File: src/rtl/bcd_ex3_word_sequencer.sv
// Feeds one shared BCD-to-excess-3 converter with each digit of a packed BCD word, LSB first,
// and gathers the converted nibbles into an excess-3 word. Non-BCD digits are flagged.
module bcd_ex3_lane (
  input  logic       clk,
  input  logic       rst_n,
  input  logic       clr,
  input  logic       wr,
  input  logic       bad,
  input  logic [3:0] ex3,
  output logic [3:0] q
);
  // 4'h0 is never a legal excess-3 code, so it doubles as the per-nibble invalid marker
  always_ff @(posedge clk or negedge rst_n) begin
    if (!rst_n)   q <= 4'h0;
    else if (clr) q <= 4'h0;
    else if (wr)  q <= bad ? 4'h0 : ex3;
  end
endmodule

module bcd_ex3_word_sequencer #(
  parameter  int DIGITS = 4,
  localparam int IDX_W  = (DIGITS > 1) ? $clog2(DIGITS) : 1
) (
  input  logic                  clk,
  input  logic                  rst_n,
  input  logic                  in_valid,
  output logic                  in_ready,
  input  logic [4*DIGITS-1:0]   in_data,
  output logic [3:0]            conv_bcd,
  input  logic [3:0]            conv_ex3,
  output logic                  out_valid,
  input  logic                  out_ready,
  output logic [4*DIGITS-1:0]   out_data,
  output logic                  out_err,
  output logic [IDX_W-1:0]      out_err_idx,
  output logic                  busy
);
  typedef enum logic [1:0] {IDLE, CONV, DONE} state_t;

  state_t                  state_q, state_d;
  logic [IDX_W-1:0]        idx_q;
  logic [DIGITS-1:0][3:0]  word_q;
  logic [DIGITS-1:0][3:0]  res;
  logic                    err_q;
  logic [IDX_W-1:0]        err_idx_q;
  logic [3:0]              cur;
  logic                    bad, last, accept, in_conv;

  assign cur     = word_q[idx_q];
  assign bad     = (cur > 4'd9);
  assign last    = (idx_q == IDX_W'(DIGITS - 1));
  assign in_conv = (state_q == CONV);
  assign accept  = in_valid && (state_q == IDLE);

  always_ff @(posedge clk or negedge rst_n) begin
    if (!rst_n) state_q <= IDLE;
    else        state_q <= state_d;
  end

  // every output decodes from registers only: no in_valid->in_ready or out_ready->out_valid path
  always_comb begin
    state_d   = state_q;
    in_ready  = 1'b0;
    out_valid = 1'b0;
    busy      = 1'b1;
    conv_bcd  = 4'h0;
    case (state_q)
      IDLE: begin
        in_ready = 1'b1;
        busy     = 1'b0;
        if (in_valid) state_d = CONV;
      end
      CONV: begin
        conv_bcd = cur;
        if (last) state_d = DONE;
      end
      DONE: begin
        out_valid = 1'b1;
        if (out_ready) state_d = IDLE;
      end
      default: state_d = IDLE;
    endcase
  end

  always_ff @(posedge clk or negedge rst_n) begin
    if (!rst_n) begin
      word_q    <= '0;
      idx_q     <= '0;
      err_q     <= 1'b0;
      err_idx_q <= '0;
    end else if (accept) begin
      word_q    <= in_data;
      idx_q     <= '0;
      err_q     <= 1'b0;
      err_idx_q <= '0;
    end else if (in_conv) begin
      if (bad) begin
        err_q <= 1'b1;
        if (!err_q) err_idx_q <= idx_q;  // lowest invalid index wins
      end
      if (!last) idx_q <= idx_q + 1'b1;
    end
  end

  for (genvar k = 0; k < DIGITS; k++) begin : g_lane
    bcd_ex3_lane u_lane (
      .clk   (clk),
      .rst_n (rst_n),
      .clr   (accept),
      .wr    (in_conv && (idx_q == IDX_W'(k))),
      .bad   (bad),
      .ex3   (conv_ex3),
      .q     (res[k])
    );
  end

  assign out_data    = res;
  assign out_err     = err_q;
  assign out_err_idx = err_idx_q;
endmodule
File: config.mk
export PLATFORM = ihp-sg13g2
export DESIGN_NAME = bcd_ex3_word_sequencer
export DESIGN_NICKNAME = d
export VERILOG_FILES = /design/src/rtl/bcd_ex3_word_sequencer.sv
export SDC_FILE = /design/constraint.sdc
export NUM_CORES = 1
export LEC_CHECK = 0
export ABC_AREA = 1
export ABC_CLOCK_PERIOD_IN_PS = 1100
export BUFFER_PORTS_ARGS = -buffer_cell sg13g2_buf_2
export CORE_MARGIN = 18
export CORE_UTILIZATION = 35
export DETAILED_ROUTE_END_ITERATION = 12
export GPL_TIMING_DRIVEN = 0
export HOLD_SLACK_MARGIN = 0.12
export SETUP_SLACK_MARGIN = 0.02
export SLEW_MARGIN = 20
export SYNTH_ARGS = -nofsm -noshare
export SYNTH_HDL_FRONTEND = slang
export SYNTH_SLANG_ARGS = --single-unit
File: constraint.sdc
create_clock -name clk -period 1.1 [get_ports clk]
set_input_delay 0.22 -clock clk [delete_from_list [all_inputs] [get_ports clk]]
set_output_delay 0.22 -clock clk [all_outputs]
set_load 0.05 [all_outputs]
==> reports/results.ini, run 1 <==
[status]
status=complete, but fails checks
violations=setup timing

[cells_and_area]
final_util_pct=46.3
drive_above_1_share_pct=39.1
nets=281
diodes=0
area_growth_pct=30.3
final_common_cell=buf_2
layout_common_cells=buf_2 (51), dfrbpq_1 (35), buf_1 (23), nand2_1 (19), mux2_1 (16)

[logic_synthesis]
syn_area_sq_mm=0.00319
yosys.area.top_type=dfrbpq_1
ys_seq_area_share_pct=59.8
ys_types=20
ys_ff_latch=39
synth_warnings=1
syn-num-nets=191
synth_top_area_share_pct=59.8
avgSynthCellArea_sq_um=19.1
synthTopCellsByArea=dfrbpq_1 (60%), mux2_1 (9.1%), a21oi_1 (5.1%)
netlist_instances=167

[setup_path]
slowest_delay_ns=0.21
r2r_slack_ns=-0.09
path_class=reg2reg
path_cells=buf_16 > buf_2 > nand3_1 > nand2_1 > nor2_2 > nand2_2 > nand2_2 > buf_8 > nand3_1 > buf_1 > a21oi_2
start_kind=register
r2r_cells=11
cp_max_fo=7
r2r-end=g_lane[2].u_lane.q[0]
cp_data_arrival_time_ns=1.29
crit_required_ns=1.20
crit_path_top_delay_cell=dfrbpq_2
reg2reg_from=idx_q[0]
cp-end-kind=register

[routing]
drt-total-wl_um=6770
via_per_inst=5.66
drtPass1Iterations=4
wl_per_cell_um=26.4
dr_total_vias=1448
final_antenna_net_count=0
drcViolationCount=0
drtIter0Drc=68

[sta]
rsz0062_at_grt=true
period_needed_ns=1.19
layout_setup_ws_ns=-0.0912
final-hold-violation-count=0
tightest_slew_ns=0.259
slew_violations=0
fmax_ghz=0.840
slew_headroom_pct=89.7
worst_clock_skew_ns=0.00796
period_share_pct=108
setup_viol=17
tns_ns=-0.896
drv_fanout=0

[grt]
grt_use_metal4_pct=0.138
grt_pass1_vias=1518
grt_remaining_overflow=0
grtUsagemetal2_pct=14.8
antenna_found_initial=0
grt_usage_pct=5.46
grtUsagemetal3_pct=7.89
grt_max_degree=9
grt_pass1_wl_um=9950
grt-busiest-layer=Metal2

[floorplan]
die-area_sq_mm=0.0173
start_util_pct=35.6
core_area_sq_mm=0.00898
die_w_um=132
io_pins=50
die_h_um=132
rows=25
n_tap_cell=0

[clocking]
clkTransAtPathRegs_ns=0.04
clock_latency_ns=0.23
clockRootBuffer=buf_4
cts_sinks=39
cts_tree=built
h-tree-depth=3
clk_path_buf_depth=2
cts_buffers=9
holdBufCountCts=0

[min_path]
hold_depth=3
hold_start=conv_ex3[1]
min_to=g_lane[3].u_lane.q[1]
hold_path_class=in2reg

[power_and_ir_drop]
p_clk_share_pct=8.5
p_int_mw=4.66
vdd_ir_drop_max_mv=14.6
pwr-share-seq_pct=43.4
leakage_nw=327
pwr_density_cell_mw_per_mm2=1760
switching_share_pct=36.5
p_total_mw=7.33
combPwrFrac_pct=48.2
netSwitchingPower_mw=2.67

[placed_design]
hpwl_um=4990
io_buffers=49
post-place-ws_ns=-0.427
finalWeightedCongestion=0.511

[run]
cap_violations=0

==> sequential cells by signal, summed over array words and instances (netlist names) <==
name / count
out_err_idx: 2
state_q: 2
idx_q: 2
g_lane.u_lane.q: 16
out_err: 1
word_q: 16
==> per-layer routing <==
metal	wire, um	vias to the layer above	share of wire (%)
Metal3	2680	24	40
Metal2	3910	644	58
Metal4	142	3	2.1
Metal5	37	-	0.55
Metal1	-	777	-
==> how the worst max path moves through the flow <==
stage	from	to	slack, ns	cells past startpoint
global placement	idx_q[1]	out_err_idx[0]	-0.03	11
floorplan	idx_q[1]	conv_bcd[1]	0.04	6
finish	idx_q[0]	g_lane[2].u_lane.q[0]	-0.09	11
global route	idx_q[0]	conv_bcd[0]	-0.19	5
CTS	idx_q[0]	conv_bcd[0]	-0.11	5
detailed placement	idx_q[0]	g_lane[2].u_lane.q[0]	-0.43	11
==> critical path, delay by kind of cell (launching register included) <==
kind            cells  cell delay, ns
compound gates      1            0.07
buf+inv             4            0.35
flops               1            0.21
simple gates        6            0.44
==> power by group through the flow <==
| stage | combinational, mW | sequential [mW] | clock, mW |
|---|---|---|---|
| 4_1_cts | 3.34 | 3.18 | 0.633 |
| 2_1_floorplan | 1.59 | 3.67 | 0 |
| 6_report | 3.53 | 3.18 | 0.623 |
| 5_1_grt | 3.79 | 3.23 | 0.682 |
| 3_3_place_gp | 2.83 | 3.18 | 0 |
| 3_5_place_dp | 2.93 | 3.20 | 0 |
==> final cells by class <==
cell class	instances	area [sq um]
flip-flops and latches	39	1920
fillers	532	4820
multi-input cells	113	1180
clock inverters	1	5.44
inverters	10	65.3
plain buffers	4	34.5
clock buffers	9	131
repair buffers	80	826
==> metrics by stage <==
stage	instance area (sq um)	hold slack, ns	instances
after floorplan	3190	0.297	167
after global placement	3640	0.280	216
after detailed placement	3740	0.286	230
after CTS	4050	0.170	246
after global routing	4160	0.156	256
final	4160	0.173	256
==> logic make-up (layout without fill, tap and decap cells) <==
| kind of cell | count (synthesis) | in the layout | share of synthesized area [%] |
|---|---|---|---|
| compound gates | 27 | 27 | 8.06 |
| flops | 39 | 39 | 59.8 |
| mux | 16 | 16 | 9.09 |
| buf+inv | 15 | 104 | 4.49 |
| simple gates | 70 | 70 | 18.5 |
==> Yosys cell counts, drive strengths merged <==
cell,count
nor2b,2
buf,5
nand2,27
nand4,4
a21o,2
o21ai,4
inv,10
nand2b,1
a22oi,3
a21oi,18
mux2,16
dfrbpq,39
nand3,11
nor2,25
==> what timing repair did <==
action	4_1_cts	5_1_grt
setup buffers	7	10
pin swaps	9	7
gates resized for setup	31	10
endpoints found under the setup margin	38	36
No activity file was read; power rests on OpenSTA's default activity.
==> inputs of run 2 (changes only) <==
Settings changed: CELL_PAD_IN_SITES_DETAIL_PLACEMENT from default to 0, CELL_PAD_IN_SITES_GLOBAL_PLACEMENT from default to 2, PLACE_DENSITY_LB_ADDON from default to 0.1.
==> reports/results.ini, run 2 (synthesized netlist as in run 1, its figures left out) <==
[cells_and_area]
diodes=0  ; unchanged
final_util_pct=46.6  ; was 46.3%
area_growth_pct=31.1  ; was 30.3%
final_common_cell=buf_2  ; unchanged
nets=282  ; was 281
largestRegisters=g_lane.u_lane.q x16, word_q x16  ; unchanged
layout_common_cells=buf_2 (49), dfrbpq_1 (36), buf_1 (23), nand2_1 (17)  ; was buf_2 (51), dfrbpq_1 (35), buf_1 (23), nand2_1 (19), mux2_1 (16)
drive_above_1_share_pct=38.1  ; was 39.1%

[min_path]
hold_path_class=in2reg  ; unchanged
hold_depth=3  ; unchanged

[placed_design]
finalWeightedCongestion=0.510  ; was 0.511
hpwl_um=5200  ; was 4990 um
io_buffers=49  ; unchanged
post-place-ws_ns=-0.481  ; was -0.427 ns

[power_and_ir_drop]
leakage_nw=324  ; was 327 nW
vdd_ir_drop_max_mv=14.5  ; was 14.6 mV
pwr_density_cell_mw_per_mm2=1760  ; about the same

[setup_path]
path_delay_family=compound AO/OA/AOI/OAI gates  ; was simple AND/OR/NAND/NOR gates
worst-path-buf-inv=2  ; was 4
path_cells=buf_16 > nor2_2 > a22oi_1 > a21oi_2 > buf_8  ; was buf_16 > buf_2 > nand3_1 > nand2_1 > nor2_2 > nand2_2 > nand2_2 > buf_8 > nand3_1 > buf_1 > a21oi_2
cp_data_arrival_time_ns=1.03  ; was 1.29 ns
start_kind=register  ; unchanged
slowest_delay_ns=0.21  ; about the same
path_class=reg2out  ; was reg2reg
crit_required_ns=0.88  ; was 1.20 ns
cp_max_fo=6  ; was 7
crit_path_top_delay_cell=dfrbpq_2  ; unchanged
cp-end-kind=output pin  ; was register
r2r_cells=10  ; was 11
worst-path-stages=5  ; was 11

[routing]
drt-total-wl_um=6890  ; was 6770 um
drcViolationCount=0  ; unchanged
final_antenna_net_count=0  ; unchanged
wl_per_cell_um=26.8  ; was 26.4 um
dr_total_vias=1444  ; was 1,448
drtIter0Drc=59  ; was 68
via_per_inst=5.62  ; was 5.66
drtPass1Iterations=4  ; unchanged

[clocking]
clkTransAtPathRegs_ns=0.04  ; about the same
h-tree-depth=3  ; unchanged
clockRootBuffer=buf_4  ; unchanged
clk_path_buf_depth=2  ; unchanged
cts_buffers=9  ; unchanged
clock_latency_ns=0.23  ; about the same
cts_sinks=39  ; unchanged
cts_tree=built  ; unchanged
holdBufCountCts=0  ; unchanged

[sta]
final-hold-violation-count=0  ; unchanged
fmax_ghz=0.800  ; was 0.840 GHz
drv_fanout=0  ; unchanged
slew_headroom_pct=90.0  ; was 89.7%
whs_ns=0.183  ; was 0.173 ns
rsz0062_at_grt=true  ; unchanged
period_needed_ns=1.25  ; was 1.19 ns
worst_clock_skew_ns=0.00577  ; was 0.00796 ns
tns_ns=-2.28  ; was -0.896 ns
period_share_pct=114  ; was 108%
setup_viol=23  ; was 17
tightest_slew_ns=0.250  ; was 0.259 ns
slew_violations=0  ; unchanged
layout_setup_ws_ns=-0.150  ; was -0.0912 ns

[status]
violations=setup timing  ; unchanged
status=complete, but fails checks  ; unchanged

[grt]
antenna_found_initial=0  ; unchanged
grt_pass1_wl_um=10800  ; was 9950 um
grt_max_degree=9  ; unchanged
grt_usage_pct=5.83  ; was 5.46%
grt_pass1_vias=1619  ; was 1,518
grt_remaining_overflow=0  ; unchanged

[floorplan]
n_tap_cell=0  ; unchanged
die-area_sq_mm=0.0173  ; unchanged
core_area_sq_mm=0.00898  ; unchanged
die_w_um=132  ; unchanged
io_pins=50  ; unchanged
rows=25  ; unchanged
die_h_um=132  ; unchanged
start_util_pct=35.6  ; unchanged

[run]
cap_violations=0  ; unchanged

## run 2: cell types whose count changed in the layout (fill, tap and decap cells not counted), sizes merged
cell and delta:
buf +1
## run 2: path summary, 6_finish.rpt
kind                            slack (ns)               endpoint           start
worst max-delay path                 -0.15            conv_bcd[3]        idx_q[0]
worst min-delay path                  0.18  g_lane[3].u_lane.q[3]     conv_ex3[3]
worst max register to register       -0.12  g_lane[0].u_lane.q[1]        idx_q[0]
worst min register to register        0.29         out_err_idx[0]  out_err_idx[0]
max in group asynchronous             0.24             word_q[12]           rst_n
min in group asynchronous             0.30              word_q[7]           rst_n
## run 2: layer usage
layer,wire [um],share of wire (%),global-route usage [%]
Metal4,52,0.76,0
Metal5,0,0,0
Metal3,3290,48,9.36
Metal2,3540,51,14.6
## run 2: timing repair
item,CTS,global route
pin swaps,16,5
gates resized for setup,35,3
setup buffers,15,6
cloned,0,0
endpoints found under the setup margin,38,36
## run 2: tightest hold or removal path: cells and delay by family
| kind | cells | cell delay [ns] |
|---|---|---|
| buf+inv | 1 | 0.06 |
| simple gates | 2 | 0.09 |
## run 2: layout make-up
| cell class | instances | area [sq um] |
|---|---|---|
| fill | 545 | 4800 |
| sequential | 39 | 1920 |
| multi-input combinational | 113 | 1180 |
| timing repair buffer | 81 | 860 |
| clock buffer | 9 | 131 |
| inverter | 10 | 63.5 |
| buffer | 4 | 34.5 |
| clock inverter | 1 | 5.44 |
## run 2: report_power, final
part	switching, mW	internal (mW)
registers	0.257	2.93
clock network	0.316	0.302
logic	2.08	1.47
total	2.65	4.70
## run 2: stage by stage
| stage | instances | total power, mW | instance area (sq um) |
|---|---|---|---|
| 6_report | 257 | 7.36 | 4190 |
| 5_1_grt | 257 | 7.79 | 4190 |
| 4_1_cts | 251 | 7.29 | 4110 |
| 3_5_place_dp | 230 | 6.17 | 3740 |
| 3_3_place_gp | 216 | 6.04 | 3640 |
| 2_1_floorplan | 167 | 5.26 | 3190 |
==> inputs of run 3 (changes only) <==
--- a/constraint.sdc
+++ b/constraint.sdc
@@ -3,2 +3,2 @@
 set_output_delay 0.22 -clock clk [all_outputs]
-set_load 0.05 [all_outputs]
+set_load 0.02 [all_outputs]
==> reports/results.ini, run 3 (synthesized netlist as in run 1, its figures left out) <==
[sta]
whs_ns=0.179  ; was 0.183 ns
layout_setup_ws_ns=-0.108  ; was -0.150 ns
period_needed_ns=1.21  ; was 1.25 ns
fmax_ghz=0.828  ; was 0.800 GHz
slew_violations=0  ; unchanged
final-hold-violation-count=0  ; unchanged
tightest_slew_ns=0.249  ; was 0.250 ns
rsz0062_at_grt=true  ; unchanged
slew_headroom_pct=90.1  ; was 90.0%
period_share_pct=110  ; was 114%
drv_fanout=0  ; unchanged
setup_viol=21  ; was 23
worst_clock_skew_ns=0.00535  ; was 0.00577 ns

[setup_path]
start_kind=register  ; unchanged
path_class=reg2out  ; unchanged
cp-end-kind=output pin  ; unchanged
reg2reg_from=idx_q[0]  ; unchanged
cp_max_fo=6  ; unchanged
r2r-end=g_lane[0].u_lane.q[2]  ; was g_lane[0].u_lane.q[1]
crit_required_ns=0.88  ; about the same
cp-startpoint=idx_q[0]  ; unchanged
r2r_cells=11  ; was 10
r2r_slack_ns=-0.06  ; was -0.12 ns
endpoint=conv_bcd[1]  ; was conv_bcd[3]
cp_data_arrival_time_ns=0.99  ; was 1.03 ns

[grt]
grt_pass1_vias=1634  ; was 1,619
grt_pass1_wl_um=10700  ; was 10,800 um
grt_remaining_overflow=0  ; unchanged
grt-busiest-layer=Metal2  ; unchanged
grtUsagemetal2_pct=14.6  ; about the same
antenna_found_initial=0  ; unchanged
grt_max_degree=9  ; unchanged
grtUsagemetal3_pct=9.34  ; was 9.36%
grt_usage_pct=5.81  ; was 5.83%
grt_use_metal4_pct=0  ; unchanged

[run]
cap_violations=0  ; unchanged

[placed_design]
hpwl_um=5200  ; unchanged
finalWeightedCongestion=0.510  ; unchanged
io_buffers=49  ; unchanged
placed_cells_incl_taps=230  ; unchanged

[status]
status=complete, but fails checks  ; unchanged
violations=setup timing  ; unchanged

[clocking]
cts_tree=built  ; unchanged
cts_buffers=9  ; unchanged
clock_latency_ns=0.23  ; about the same
clkTransAtPathRegs_ns=0.04  ; about the same
holdBufCountCts=0  ; unchanged
h-tree-depth=3  ; unchanged
clk_path_buf_depth=2  ; unchanged
cts_sinks=39  ; unchanged
clockRootBuffer=buf_4  ; unchanged

[power_and_ir_drop]
leakage_nw=324  ; about the same
pwr_density_cell_mw_per_mm2=1620  ; was 1760 mW/mm^2
vdd_ir_drop_max_mv=13.3  ; was 14.5 mV

[cells_and_area]
area_growth_pct=31.7  ; was 31.1%
drive_above_1_share_pct=41.1  ; was 38.1%
final_util_pct=46.8  ; was 46.6%
largestRegisters=g_lane.u_lane.q x16, word_q x16  ; unchanged
nets=283  ; was 282
layout_common_cells=buf_2 (52), dfrbpq_1 (37), buf_1 (23)  ; was buf_2 (49), dfrbpq_1 (36), buf_1 (23), nand2_1 (17)
finalNonFillerCells=258  ; was 257
diodes=0  ; unchanged
n_fill_cell=541  ; was 545
final_common_cell=buf_2  ; unchanged

[floorplan]
die_w_um=132  ; unchanged
core_area_sq_mm=0.00898  ; unchanged
io_pins=50  ; unchanged
n_tap_cell=0  ; unchanged
die_h_um=132  ; unchanged
die-area_sq_mm=0.0173  ; unchanged
start_util_pct=35.6  ; unchanged
rows=25  ; unchanged

[routing]
drtIter0Drc=63  ; was 59
drt-total-wl_um=6860  ; was 6890 um
drtPass1Iterations=4  ; unchanged
dr_total_vias=1444  ; unchanged
via_per_inst=5.60  ; was 5.62
drcViolationCount=0  ; unchanged
wl_per_cell_um=26.6  ; was 26.8 um
final_antenna_net_count=0  ; unchanged

[min_path]
hold_depth=3  ; unchanged
hold_path_class=in2reg  ; unchanged

-- run 3: per-layer routing --
metal	vias to the layer above	routed length, um
Metal1	778	-
Metal2	651	3560
Metal3	15	3240
Metal4	0	60
Metal5	-	0
-- run 3: repair_timing --
item / CTS / global route
gates resized for setup: 34 / 4
gates cloned: 0 / 0
endpoints found under the setup margin: 38 / 36
pin swaps: 17 / 14
setup buffers: 16 / 4
-- run 3: worst min-delay path by stage --
stage	start	endpoint	slack [ns]
2_1_floorplan	word_q[15]	word_q[15]	0.30
3_3_place_gp	out_err_idx[0]	out_err_idx[0]	0.27
3_5_place_dp	out_err_idx[0]	out_err_idx[0]	0.28
4_1_cts	conv_ex3[3]	g_lane[3].u_lane.q[3]	0.17
5_1_grt	in_data[14]	word_q[14]	0.15
6_report	conv_ex3[3]	g_lane[3].u_lane.q[3]	0.18
-- run 3: worst max-delay path: stages, from the launching register on --
cell and delay (ns):
dfrbpq_2 0.21, buf_16 0.08, nor2_2 0.07, buf_2 0.10, nand2_2 0.05, nand2_2 0.03, nor2_2 0.04, nor2_2 0.08
buf_8 0.09
-- run 3: cell type report --
class | count | area [sq um] | share of cell area [%]
Buffer | 4 | 34.5 | 0.820
Clock buffer | 9 | 131 | 3.11
Clock inverter | 1 | 5.44 | 0.129
Inverter | 10 | 63.5 | 1.51
Multi-Input combinational cell | 113 | 1220 | 28.9
Sequential cell | 39 | 1910 | 45.5
Timing Repair Buffer | 82 | 840 | 20.0
-- run 3: report_power, final --
part,internal (mW),switching [mW]
registers,2.92,0.258
clock network,0.302,0.321
logic,1.43,1.60
-- run 3: stage by stage --
| step | power [mW] | setup TNS, ns | worst slack, ns | cell area, sq um |
|---|---|---|---|---|
| 2_1_floorplan | 4.74 | 0 | 0.156 | 3190 |
| 3_3_place_gp | 5.52 | -1.13 | -0.102 | 3640 |
| 3_5_place_dp | 5.64 | -10.46 | -0.481 | 3740 |
| 4_1_cts | 6.80 | -1.09 | -0.110 | 4150 |
| 5_1_grt | 7.26 | -3.07 | -0.190 | 4210 |
| 6_report | 6.83 | -0.991 | -0.108 | 4210 |
